Note: the PDK is modified. The flow below ran on IHP SG13G2 with a modified .lib file, in which the cells' delays, pin capacitances and power were randomly rescaled. The results are therefore not those of the original IHP SG13G2. The other PDK files (.lef, .gds, wire RC) are unchanged.

File: config.mk
export PLATFORM = ihp-sg13g2
export DESIGN_NAME = apb_slave_m
export DESIGN_NICKNAME = d
export VERILOG_FILES = /design/src/rtl/apb_slave_m.sv
export SDC_FILE = /design/constraint.sdc
export NUM_CORES = 2
export LEC_CHECK = 0
export BUFFER_PORTS_ARGS = -buffer_cell sg13g2_buf_2
export CORE_UTILIZATION = 30
export CTS_BUF_LIST = sg13g2_buf_8
export DETAILED_ROUTE_END_ITERATION = 10
export GPL_TIMING_DRIVEN = 0
export LIB_FILES = /design/modified/sg13g2_stdcell_typ_1p20V_25C.lib
export SLEW_MARGIN = 20
export SYNTH_ARGS = -nofsm -noshare
export SYNTH_HDL_FRONTEND = slang
export SYNTH_SLANG_ARGS = --single-unit
File: constraint.sdc
create_clock -name clk -period 2.9 [get_ports clk]
set_clock_uncertainty 0.2 [all_clocks]
set_input_delay 0.58 -clock clk [delete_from_list [all_inputs] [get_ports clk]]
set_output_delay 0.58 -clock clk [all_outputs]
set_load 0.01 [all_outputs]
File: src/rtl/apb_slave_m.sv
// APB slave with a word-addressed internal memory, configurable wait states
// and error reporting for out-of-range addresses and access phases with no
// preceding setup phase.
module apb_slave_m #(
    parameter int ADDR_WIDTH  = 8,
    parameter int DATA_WIDTH  = 32,
    parameter int DEPTH       = 64,
    parameter int WAIT_STATES = 0
) (
    input  logic                  clk,
    input  logic                  rst,
    input  logic                  psel,
    input  logic                  penable,
    input  logic                  pwrite,
    input  logic [ADDR_WIDTH-1:0] paddr,
    input  logic [DATA_WIDTH-1:0] pwdata,
    output logic                  pready,
    output logic                  pslver,
    output logic [DATA_WIDTH-1:0] prdata
);

    localparam int IDX_W = (DEPTH > 1) ? $clog2(DEPTH) : 1;
    localparam int CNT_W = (WAIT_STATES > 0) ? $clog2(WAIT_STATES + 1) : 1;
    localparam int CMP_W = (ADDR_WIDTH > 32) ? ADDR_WIDTH : 32;

    typedef enum logic [1:0] {
        IDLE,
        SETUP,
        ACCESS
    } state_t;

    state_t                state_q, state_d;
    logic [CNT_W-1:0]      wait_q, wait_d;
    logic [ADDR_WIDTH-1:0] addr_q;
    logic [DATA_WIDTH-1:0] wdata_q;
    logic                  write_q;
    logic [DATA_WIDTH-1:0] mem_q [DEPTH];

    logic             ph_setup;
    logic             ph_access;
    logic             in_xfer;
    logic             done;
    logic             idle_err;
    logic             addr_err;
    logic             mem_we;
    logic [CMP_W-1:0] addr_ext;
    logic [IDX_W-1:0] idx;

    // Bus phase decode; the access phase of a transfer is the cycle(s) that
    // follow a registered setup, so both SETUP and ACCESS states count as
    // "inside a transfer" when penable is high.
    assign ph_setup  = psel & ~penable;
    assign ph_access = psel & penable;
    assign in_xfer   = (state_q == SETUP) || (state_q == ACCESS);

    assign addr_ext  = CMP_W'(addr_q);
    assign addr_err  = addr_ext >= CMP_W'(DEPTH);
    assign idx       = addr_q[IDX_W-1:0];

    assign done      = in_xfer & ph_access & (wait_q == CNT_W'(WAIT_STATES));
    // An access with no setup completes immediately with an error and
    // touches nothing.
    assign idle_err  = (state_q == IDLE) & ph_access;
    assign pready    = done | idle_err;
    assign pslver    = idle_err | (done & addr_err);
    assign mem_we    = done & write_q & ~addr_err;
    assign prdata    = (done & ~write_q & ~addr_err) ? mem_q[idx] : '0;

    // Next-state and wait-counter logic; the counter only advances while a
    // transfer is stretched and is cleared in every other case.
    always_comb begin
        state_d = state_q;
        wait_d  = '0;
        case (state_q)
            IDLE: begin
                if (ph_setup) state_d = SETUP;
            end
            SETUP: begin
                if (ph_access) begin
                    if (done) begin
                        state_d = IDLE;
                    end else begin
                        state_d = ACCESS;
                        wait_d  = wait_q + CNT_W'(1);
                    end
                end else if (!psel) begin
                    state_d = IDLE;
                end
            end
            ACCESS: begin
                if (ph_access) begin
                    if (done) begin
                        state_d = IDLE;
                    end else begin
                        wait_d  = wait_q + CNT_W'(1);
                    end
                end else if (ph_setup) begin
                    // penable dropped with psel held: restart as a new setup
                    state_d = SETUP;
                end else begin
                    // psel dropped before completion: abandon the transfer
                    state_d = IDLE;
                end
            end
            default: state_d = IDLE;
        endcase
    end

    // FSM, wait counter and setup-phase capture of address/direction/data.
    always_ff @(posedge clk) begin
        if (rst) begin
            state_q <= IDLE;
            wait_q  <= '0;
            addr_q  <= '0;
            wdata_q <= '0;
            write_q <= 1'b0;
        end else begin
            state_q <= state_d;
            wait_q  <= wait_d;
            if (ph_setup) begin
                addr_q  <= paddr;
                wdata_q <= pwdata;
                write_q <= pwrite;
            end
        end
    end

    // Memory array: cleared on reset, written on a successful write completion.
    always_ff @(posedge clk) begin
        if (rst) begin
            for (int i = 0; i < DEPTH; i++) begin
                mem_q[i] <= '0;
            end
        end else if (mem_we) begin
            mem_q[idx] <= wdata_q;
        end
    end

endmodule

File: ihp-sg13g2_excerpts/config.mk
# Some lines of ihp-sg13g2/config.mk
# The design's config.mk overrides what is set with ?=.
export DONT_USE_CELLS += \
sg13g2_lgcp_1 \
sg13g2_sighold \
sg13g2_slgcp_1 \
sg13g2_dfrbp_2
export IO_PLACER_V ?= Metal2
export IO_PLACER_H ?= Metal3
export CORE_MARGIN ?= 17.5
export PLACE_DENSITY ?= 0.65
export MIN_ROUTING_LAYER    ?= Metal2
export MAX_ROUTING_LAYER    ?= Metal5
File: ihp-sg13g2_excerpts/tech.lef
# Some lines of ihp-sg13g2/lef/sg13g2_tech.lef
LAYER Metal1
  TYPE ROUTING ;
  DIRECTION HORIZONTAL ;
  PITCH 0.42 ;
  WIDTH 0.16 ;
END Metal1
LAYER Metal2
  TYPE ROUTING ;
  DIRECTION VERTICAL ;
  PITCH 0.48 ;
  WIDTH 0.20 ;
END Metal2
LAYER Metal3
  TYPE ROUTING ;
  DIRECTION HORIZONTAL ;
  PITCH 0.42 ;
  WIDTH 0.20 ;
END Metal3
LAYER Metal4
  TYPE ROUTING ;
  DIRECTION VERTICAL ;
  PITCH 0.48 ;
  WIDTH 0.20 ;
END Metal4
LAYER Metal5
  TYPE ROUTING ;
  DIRECTION HORIZONTAL ;
  PITCH 0.42 ;
  WIDTH 0.20 ;
END Metal5
# Some lines of ihp-sg13g2/lef/sg13g2_stdcell.lef
SITE CoreSite
  CLASS CORE ;
  SIZE 0.48 BY 3.78 ;
END CoreSite
File: ihp-sg13g2_excerpts/setRC.tcl
# Some lines of ihp-sg13g2/setRC.tcl
# kohm/um and pF/um, for estimates until the routed wires are extracted.
set_layer_rc -layer Metal2 -resistance 2.53519E-03 -capacitance 1.69121E-04
set_layer_rc -layer Metal3 -resistance 1.54329E-03 -capacitance 1.82832E-04
set_layer_rc -layer Metal4 -resistance 6.31424E-04 -capacitance 1.66454E-04
set_layer_rc -layer Metal5 -resistance 6.84051E-04 -capacitance 8.57431E-05
set_wire_rc -signal -resistance 2.07259E-03 -capacitance 1.73072E-04
set_wire_rc -clock -resistance 2.48603E-03 -capacitance 1.44812E-04
File: ihp-sg13g2_excerpts/modified/cells.lib
/* modified .lib: these are not the original PDK's values */
/* An excerpt, not the whole library; the values are the modified ones that the flow read. It holds,
   for a selection of cell families, the type with the most total area after synthesis. It also
   covers part of the worst setup path after synthesis. Some of that path's arcs have their delay
   table, with only the index points near the path's slews and loads. Of an arc's conditions, only
   those that set its delay on the path are kept. Further tables are examples, with their first few
   index points only. Other cells, attributes and tables are omitted. */
/* /design/modified/sg13g2_stdcell_typ_1p20V_25C.lib (modified) */
library (sg13g2_stdcell_typ_1p20V_25C) {
  delay_model : table_lookup;
  capacitive_load_unit (1,pf);
  leakage_power_unit : "1pW";
  time_unit : "1ns";
  voltage_unit : "1V";
  nom_voltage : 1.2;
  power_lut_template (POWER_7x7ds1) {
    variable_1 : input_transition_time;
    variable_2 : total_output_net_capacitance;
  }
  lu_table_template (TIMING_DELAY_7x7ds1) {
    variable_1 : input_net_transition;
    variable_2 : total_output_net_capacitance;
  }
  power_lut_template (passive_POWER_7x1ds1) {
    variable_1 : input_transition_time;
  }
  cell (sg13g2_a21oi_1) {
    area : 9.072;
    cell_leakage_power : 167.136;
    pin (Y) {
      direction : "output";
      function : "!((A1*A2)+B1)";
      timing () {
        related_pin : "A1";
        timing_sense : negative_unate;
        timing_type : combinational;
        cell_rise (TIMING_DELAY_7x7ds1) {
          index_1 ("0.0186, 0.0966");
          index_2 ("0.001, 0.0234, 0.039");
          values ( \
            "0.0464411, 0.176916, 0.266049", \
            "0.0719213, 0.20905, 0.298603" \
          );
        }
      }
    }
    pin (A1) {
      direction : "input";
      capacitance : 0.00280295;
    }
    pin (A2) {
      direction : "input";
      capacitance : 0.00283603;
    }
    pin (B1) {
      direction : "input";
      capacitance : 0.00267681;
    }
  }
  cell (sg13g2_and2_1) {
    area : 9.072;
    cell_leakage_power : 121.097;
    pin (X) {
      direction : "output";
      function : "(A*B)";
      timing () {
        related_pin : "A";
        timing_sense : positive_unate;
        timing_type : combinational;
        cell_rise (TIMING_DELAY_7x7ds1) {
          index_1 ("0.0186, 0.0966, 0.174");
          index_2 ("0.001, 0.0234, 0.039");
          values ( \
            "0.0649715, 0.13238, 0.175209", \
            "0.0965175, 0.16488, 0.207635", \
            "0.117219, 0.186391, 0.229367" \
          );
        }
      }
    }
    pin (A) {
      direction : "input";
      capacitance : 0.00261884;
    }
    pin (B) {
      direction : "input";
      capacitance : 0.0026122;
    }
  }
  cell (sg13g2_buf_1) {
    area : 7.2576;
    pin (X) {
      direction : "output";
      function : "A";
      timing () {
        related_pin : "A";
        timing_sense : positive_unate;
        timing_type : combinational;
        cell_rise (TIMING_DELAY_7x7ds1) {
          index_1 ("0.0186, 0.0966");
          index_2 ("0.001, 0.0234, 0.039");
          values ( \
            "0.0685872, 0.159135, 0.21927", \
            "0.114505, 0.205935, 0.266167" \
          );
        }
        cell_fall (TIMING_DELAY_7x7ds1) {
          index_1 ("0.0186, 0.0966, 0.174");
          index_2 ("0.001, 0.0234, 0.039");
          values ( \
            "0.0727237, 0.14889, 0.197028", \
            "0.117964, 0.196148, 0.244377", \
            "0.145481, 0.22558, 0.27396" \
          );
        }
      }
    }
    pin (A) {
      direction : "input";
      capacitance : 0.00228602;
    }
  }
  cell (sg13g2_buf_8) {
    area : 23.5872;
    cell_leakage_power : 768.886;
    pin (X) {
      direction : "output";
      function : "A";
    }
    pin (A) {
      direction : "input";
      capacitance : 0.00865144;
    }
  }
  cell (sg13g2_dfrbpq_1) {
    area : 48.9888;
    cell_leakage_power : 393.097;
    pin (Q) {
      direction : "output";
      function : "IQ";
      timing () {
        related_pin : "CLK";
        timing_sense : non_unate;
        timing_type : rising_edge;
        cell_rise (TIMING_DELAY_7x7ds1) {
          index_1 ("0.0186, 0.0966, 0.174");
          index_2 ("0.001, 0.0234, 0.039");
          values ( \
            "0.143807, 0.203832, 0.243682", \
            "0.178372, 0.238926, 0.278883", \
            "0.201988, 0.26243, 0.302377" \
          );
        }
      }
    }
    pin (CLK) {
      direction : "input";
      capacitance : 0.00268659;
      internal_power () {
        rise_power (passive_POWER_7x1ds1) {
          index_1 ("0.0186, 0.0966, 0.174");
          values ( \
            "0.0115991, 0.0111935, 0.0112212" \
          );
        }
      }
    }
    pin (D) {
      direction : "input";
      capacitance : 0.00137703;
    }
    pin (RESET_B) {
      direction : "input";
      capacitance : 0.00493406;
    }
    ff (IQ,IQN) {
      clear : "RESET_B'";
      clocked_on : "CLK";
      next_state : "D";
    }
  }
  cell (sg13g2_inv_1) {
    area : 5.4432;
    cell_leakage_power : 52.2927;
    pin (Y) {
      direction : "output";
      function : "!(A)";
      timing () {
        related_pin : "A";
        timing_sense : negative_unate;
        timing_type : combinational;
        cell_rise (TIMING_DELAY_7x7ds1) {
          index_1 ("0.0186, 0.0966, 0.174");
          index_2 ("0.001, 0.0234, 0.039");
          values ( \
            "0.0294075, 0.121403, 0.183236", \
            "0.0569618, 0.182152, 0.246449", \
            "0.0707268, 0.230273, 0.302069" \
          );
        }
      }
    }
    pin (A) {
      direction : "input";
      capacitance : 0.00286745;
    }
  }
  cell (sg13g2_mux4_1) {
    area : 38.1024;
    cell_leakage_power : 390.579;
    pin (X) {
      direction : "output";
      function : "(A0*(!S0*!S1))+(A1*(S0*!S1))+(A2*(!S0*S1))+(A3*(S0*S1))";
      timing () {
        related_pin : "A0";
        timing_sense : positive_unate;
        timing_type : combinational;
        cell_rise (TIMING_DELAY_7x7ds1) {
          index_1 ("0.0186, 0.0966, 0.174");
          index_2 ("0.001, 0.0234");
          values ( \
            "0.129243, 0.204145", \
            "0.160219, 0.235247", \
            "0.186123, 0.262042" \
          );
        }
      }
      internal_power () {
        related_pin : "S1";
        rise_power (POWER_7x7ds1) {
          index_1 ("0.0186, 0.0966, 0.174");
          index_2 ("0.001, 0.0234");
          values ( \
            "0.00922122, 0.00959223", \
            "0.00958504, 0.0100344", \
            "0.00992226, 0.0102621" \
          );
        }
      }
    }
    pin (A0) {
      direction : "input";
      capacitance : 0.00228157;
    }
    pin (A1) {
      direction : "input";
      capacitance : 0.00226299;
    }
    pin (A2) {
      direction : "input";
      capacitance : 0.00228046;
    }
    pin (A3) {
      direction : "input";
      capacitance : 0.0023311;
    }
    pin (S0) {
      direction : "input";
      capacitance : 0.006764;
    }
    pin (S1) {
      direction : "input";
      capacitance : 0.0041148;
    }
  }
  cell (sg13g2_nand2_1) {
    area : 7.2576;
    pin (Y) {
      direction : "output";
      function : "!(A*B)";
      timing () {
        related_pin : "B";
        timing_sense : negative_unate;
        timing_type : combinational;
        cell_fall (TIMING_DELAY_7x7ds1) {
          index_1 ("0.0186, 0.0966");
          index_2 ("0.001, 0.0234");
          values ( \
            "0.0522407, 0.190981", \
            "0.0889447, 0.245939" \
          );
        }
      }
    }
    pin (A) {
      direction : "input";
      capacitance : 0.00274163;
    }
    pin (B) {
      direction : "input";
      capacitance : 0.00282921;
    }
  }
  cell (sg13g2_nand2b_1) {
    area : 9.072;
    cell_leakage_power : 92.605;
    pin (Y) {
      direction : "output";
      function : "!(!A_N*B)";
    }
    pin (A_N) {
      direction : "input";
      capacitance : 0.00213007;
    }
    pin (B) {
      direction : "input";
      capacitance : 0.0028741;
    }
  }
  cell (sg13g2_nor2_1) {
    area : 7.2576;
    pin (Y) {
      direction : "output";
      function : "!(A+B)";
      timing () {
        related_pin : "B";
        timing_sense : negative_unate;
        timing_type : combinational;
        cell_rise (TIMING_DELAY_7x7ds1) {
          index_1 ("0.0186, 0.0966, 0.174");
          index_2 ("0.001, 0.0234");
          values ( \
            "0.0407603, 0.193067", \
            "0.067066, 0.233666", \
            "0.0812753, 0.271916" \
          );
        }
      }
    }
    pin (A) {
      direction : "input";
      capacitance : 0.00282783;
    }
    pin (B) {
      direction : "input";
      capacitance : 0.00271473;
    }
  }
  cell (sg13g2_nor2b_1) {
    area : 9.072;
    cell_leakage_power : 144.586;
    pin (Y) {
      direction : "output";
      function : "!(A+!B_N)";
    }
    pin (A) {
      direction : "input";
      capacitance : 0.00271884;
    }
    pin (B_N) {
      direction : "input";
      capacitance : 0.00210731;
    }
  }
  cell (sg13g2_o21ai_1) {
    area : 9.072;
    cell_leakage_power : 149.435;
    pin (Y) {
      direction : "output";
      function : "!((A1+A2)*B1)";
      timing () {
        related_pin : "B1";
        timing_sense : negative_unate;
        timing_type : combinational;
        when : "(!A1 * A2)";
        cell_rise (TIMING_DELAY_7x7ds1) {
          index_1 ("0.0966, 0.174");
          index_2 ("0.001, 0.0234");
          values ( \
            "0.055991, 0.164927", \
            "0.0700138, 0.205464" \
          );
        }
      }
      internal_power () {
        related_pin : "B1";
        rise_power (POWER_7x7ds1) {
          index_1 ("0.0186, 0.0966, 0.174");
          index_2 ("0.001, 0.0234");
          values ( \
            "0.00160531, 0.00209212", \
            "0.00145993, 0.00186839", \
            "0.00160048, 0.00173127" \
          );
        }
      }
    }
    pin (A1) {
      direction : "input";
      capacitance : 0.00350641;
    }
    pin (A2) {
      direction : "input";
      capacitance : 0.00347422;
    }
    pin (B1) {
      direction : "input";
      capacitance : 0.00333802;
    }
  }
  cell (sg13g2_or2_1) {
    area : 9.072;
    cell_leakage_power : 76.9797;
    pin (X) {
      direction : "output";
      function : "(A+B)";
      timing () {
        related_pin : "A";
        timing_sense : positive_unate;
        timing_type : combinational;
        cell_fall (TIMING_DELAY_7x7ds1) {
          index_1 ("0.0186, 0.0966, 0.174");
          index_2 ("0.001, 0.0234, 0.039");
          values ( \
            "0.12611, 0.214031, 0.263029", \
            "0.16604, 0.255079, 0.30412", \
            "0.193929, 0.285257, 0.334676" \
          );
        }
      }
    }
    pin (A) {
      direction : "input";
      capacitance : 0.00301187;
    }
    pin (B) {
      direction : "input";
      capacitance : 0.00280249;
    }
  }
  cell (sg13g2_tiehi) {
    area : 7.2576;
    cell_leakage_power : 43.5496;
    pin (L_HI) {
      direction : "output";
      function : "1";
    }
  }
  cell (sg13g2_xnor2_1) {
    area : 14.5152;
    cell_leakage_power : 229.825;
    pin (Y) {
      direction : "output";
      function : "!(A^B)";
      timing () {
        related_pin : "A";
        timing_sense : non_unate;
        timing_type : combinational;
        cell_rise (TIMING_DELAY_7x7ds1) {
          index_1 ("0.0186, 0.0966, 0.174");
          index_2 ("0.001, 0.0234, 0.039");
          values ( \
            "0.0647314, 0.221834, 0.328853", \
            "0.097506, 0.260114, 0.367566", \
            "0.117866, 0.293177, 0.401557" \
          );
        }
      }
    }
    pin (A) {
      direction : "input";
      capacitance : 0.00573423;
    }
    pin (B) {
      direction : "input";
      capacitance : 0.00519008;
    }
  }
}
(results with the modified .lib)
=== The excerpt's cells in the synthesized netlist ===
{| class="wikitable"
|+ Instances and area
! cell type !! count !! area (µm²)
|-
| dfrbpq_1 || 2098 || 102778.5
|-
| mux4_1 || 546 || 20803.9
|-
| o21ai_1 || 1933 || 17536.2
|-
| nand2b_1 || 1912 || 17345.7
|-
| nand2_1 || 1790 || 12991.1
|-
| buf_8 || 219 || 5165.6
|-
| buf_1 || 486 || 3527.2
|-
| nor2b_1 || 265 || 2404.1
|-
| a21oi_1 || 87 || 789.3
|-
| nor2_1 || 48 || 348.4
|-
| and2_1 || 30 || 272.2
|-
| inv_1 || 11 || 59.9
|-
| or2_1 || 6 || 54.4
|-
| xnor2_1 || 1 || 14.5
|-
| tiehi || 1 || 7.3
|-
| types not in the excerpt (19) || 1115 || 15404.1
|-
| all cells || 10548 || 199502.2
|}

=== Worst setup path after synthesis, arc by arc ===
OpenSTA, ideal clock, no wires.

* Path type: input-to-output
* Input arrival: 0.5800 ns

{| class="wikitable"
|+ Arcs
! cell type !! arc !! edges !! slew at the input (ns) !! load (pF) !! cell delay (ns) !! arrival at the output (ns)
|-
| nand2_1 || B to Y || rise to fall || 0.0000 || 0.0023 || 0.0510 || 0.6310
|-
| buf_1 || A to X || fall to fall || 0.0342 || 0.0200 || 0.1466 || 0.7776
|-
| or3_1 || B to X || fall to fall || 0.0965 || 0.0026 || 0.2198 || 0.9974
|-
| buf_2 || A to X || fall to fall || 0.0465 || 0.0167 || 0.1315 || 1.1289
|-
| or2_1 || A to X || fall to fall || 0.0541 || 0.0023 || 0.1492 || 1.2781
|-
| buf_1 || A to X || fall to fall || 0.0361 || 0.0079 || 0.1064 || 1.3846
|-
| nor2_1 || B to Y || fall to rise || 0.0482 || 0.0023 || 0.0600 || 1.4446
|-
| buf_1 || A to X || rise to rise || 0.0584 || 0.0194 || 0.1666 || 1.6111
|-
| nand4_1 || D to Y || rise to fall || 0.1215 || 0.0032 || 0.1979 || 1.8090
|-
| o21ai_1 || B1 to Y || fall to rise || 0.1197 || 0.0100 || 0.1071 || 1.9162
|}

* Arrival time: 1.9162 ns
* Data required time: 2.1200 ns
* Slack: 0.2038 ns

(results with the modified .lib)
==> impl_metrics.env <==
export IMPL_grt_util_metal3_pct=24.3
export IMPL_setup_violations_final=1756
export IMPL_post_route_period_util_pct=170
export IMPL_combined_global_route_utilization_of_all_metal_layers_pct=14.9
export IMPL_number_of_max_fanout_violations_in_the_final_report=4
export IMPL_die_h_um=850
export IMPL_clkLatencyLatePin_ns=0.82
export IMPL_floorplan_initialDensity_pct=30.1
export IMPL_final_nets=14600
export IMPL_grtUsagemetal2_pct=28.6
export IMPL_viasPerCell=7.16
export IMPL_taps=0
export IMPL_cap_viol_max_count=0
export IMPL_antenna_found_initial=20
export IMPL_failing_checks="fanout limit, setup timing"
export IMPL_synth_top_area_share_pct=51.5
export IMPL_utilization_pct=38.0
export IMPL_routedWlPerCell_um=60.4
export IMPL_reg2regPathDepth=22
export IMPL_post_route_cells_drive_above_1_share_pct=15.6
export IMPL_dp_hpwl_um=707000
export IMPL_synthesis_yosys_warnings=1
export IMPL_die_area_sq_um=723000
export IMPL_end_kind="output pin"
export IMPL_timing_fmax_mhz=203
export IMPL_path_class="reg2out"
export IMPL_clockBufferDepth=4
export IMPL_metal4_grt_util_pct=4.92
export IMPL_antenna_nets_post_route=0
export IMPL_critical_path_endpoint="prdata[16]"
export IMPL_synth_main_ff_cell="dfrbpq_1"
export IMPL_critical_path_required_ns=2.12
export IMPL_worst_slew_pin_transition_ns=0.919
export IMPL_drtIter0Drc=14200
export IMPL_report_final_slew_viol_count=0
export IMPL_max_vdd_ir_drop_v=0.0249
export IMPL_worst_setup_path_start_kind="flop"
export IMPL_postRouteWirelength_um=883000
export IMPL_remaining_drc_errors=0
export IMPL_worstReg2RegStart="addr_q[6]"
export IMPL_tritoncts_clock_tree="built"
export IMPL_synth_top_cells_by_area="dfrbpq_1 (52%), mux4_1 (10%), o21ai_1 (8.8%)"
export IMPL_arrival_ns=4.14
export IMPL_final_critical_path_setup_slack_ns=-2.02
export IMPL_static_leakage_power_nw=21300
export IMPL_cts_made_buffers=345
export IMPL_hold_slack_ns=0.115
export IMPL_clk_root_buffer_cell="buf_8"
export IMPL_layout_cells_most_common="tiehi"
export IMPL_layout_cells_most_common_list="tiehi (2098), dfrbpq_1 (2092), o21ai_1 (1933)"
export IMPL_fillers=40200
export IMPL_yosys_register_bits=2098
export IMPL_gpl_final_weighted_congestion=0.613
export IMPL_cts_htree_levels=6
export IMPL_core_sq_um=662000
export IMPL_global_route_wire_length_before_repair_um=1100000
export IMPL_gr_total_overflow=0
export IMPL_power_density_cell_area_nw_per_um2=270
export IMPL_final_period_minus_worst_setup_slack_ns=4.92
export IMPL_sequential_cell_area_fraction_in_the_yosys_report_pct=51.5
export IMPL_vias_in_the_first_global_route=94000
export IMPL_reg2reg_slack_ns=-0.54
export IMPL_portBuffers=77
export IMPL_synth_cell_type_count=34
export IMPL_rsz_0062_raised_after_global_routing="true"
export IMPL_grt_max_degree=17
export IMPL_area_growth_synth_to_final_pct=26.1
export IMPL_critical_path_maximum_fanout=8
export IMPL_syn_avg_cell_area_sq_um=18.9
export IMPL_synthDominantAreaCellType="dfrbpq_1"
export IMPL_layoutNonFillerInstCount=14600
export IMPL_core_rowCount=215
export IMPL_status="complete, but fails checks"
export IMPL_worst_hold_path_type="reg2reg"
export IMPL_detailedRoute_firstPassIterationCount=7
export IMPL_die_width_um=850
export IMPL_clock_sinks=2098
export IMPL_reg_clk_slew_reported_paths_ns=0.05
export IMPL_dp_slack_ns=-5.13
export IMPL_mapped_cell_area_sq_um=200000
export IMPL_syn_instance_count=10500
export IMPL_placed_cells=13800
export IMPL_relative_slew_margins_pct=63.4
export IMPL_global_route_peak_usage_layer="Metal2"
export IMPL_timing_rr_end="mem_q[32][5]"
export IMPL_hold_viol_final=0
export IMPL_total_number_of_vias=105000
export IMPL_pin_count=79
power breakdown:
part	internal [mW]	switching [mW]	total (mW)
registers	40.9	0.0140	40.9
logic	2.62	3.01	5.63
clock network	13.0	8.32	21.3
worst min path at each step:
stage / from / to / slack (ns) / cells past startpoint
floorplan: mem_q[11][22] / mem_q[11][22] / 0.09 / 2
global placement: mem_q[57][23] / mem_q[57][23] / 0.1 / 2
detailed placement: mem_q[19][26] / mem_q[19][26] / 0.10 / 2
CTS: psel / addr_q[7] / 0.08 / 6
global route: mem_q[60][8] / mem_q[60][8] / 0.13 / 2
finish: mem_q[33][10] / mem_q[33][10] / 0.12 / 2
worst max-delay path, cell delays in order (launching register included):
cell and delay, ns:
dfrbpq_2 0.36, buf_16 0.22, buf_1 0.13, buf_8 0.17
buf_16 0.19, mux4_1 0.16, nand2b_1 0.14, o21ai_1 0.44
a22oi_1 0.22, nand3_1 0.18, o21ai_1 0.72, buf_2 0.34
area by class of cell:
type	count	area, sq um	share of cell area [%]
tie cells	2099	15200	6.06
flip-flops and latches	2098	103000	40.9
multi-input cells	7258	82800	32.9
diodes	37	201	0.0801
clock inverters	5	32.7	0.0130
repair buffers	1567	22800	9.07
plain buffers	1164	18800	7.49
inverters	11	79.8	0.0317
clock buffers	371	8750	3.48
cells by family (layout without fill, tap and decap cells):
family                 after synthesis  in the layout  share of synthesized area, %
buffers and inverters             1190           3118                          7.29
XOR/XNOR                             1              1                       0.00728
other                                2           2136                       0.00728
multiplexers                       856            856                          13.2
flip-flops                        2098           2098                          51.5
AND/OR/NAND/NOR                   4303           4303                          18.3
AO/OA/AOI/OAI                     2098           2098                          9.66
metrics by stage:
stage	cell area (sq um)	setup TNS, ns	power [mW]
2_1_floorplan	215000	0	43.8
3_3_place_gp	215000	-1134.44	45.5
3_5_place_dp	223000	-2932.25	46.0
4_1_cts	243000	-976.18	66.8
5_1_grt	251000	-139.01	68.3
6_report	252000	-315.45	67.9
cells in the mapped netlist, types with 30 or more instances:
master	number
mux4_1	546
buf_1	486
a21oi_1	87
nor2b_1	265
a22oi_1	51
nand2b_1	1912
nor2_1	48
nand3_1	33
buf_8	219
buf_2	252
buf_4	213
mux2_1	310
nand2_1	1790
nand2_2	134
and2_1	30
o21ai_1	1933
dfrbpq_1	2098
sequential cells by signal (all words and copies together), names as in the netlist, named ones only:
name and cells:
mem_q 2048, wdata_q 32, wait_q 1, state_q 2, addr_q 8, write_q 1
what timing repair did:
| item | CTS | global route |
|---|---|---|
| hold endpoints to repair | 45 | 0 |
| pin swaps | 96 | 136 |
| gates resized for setup | 1096 | 970 |
| hold buffers | 45 | 0 |
| setup endpoints to repair | 1908 | 1940 |
| setup buffers | 150 | 245 |
| cloned | 0 | 0 |
metal layers:
metal | vias up | routed length (um)
Metal2 | 50000 | 316000
Metal5 | - | 46900
Metal1 | 43900 | -
Metal3 | 9145 | 384000
Metal4 | 1617 | 136000
Note: power is estimated with default switching activity, not from simulation.
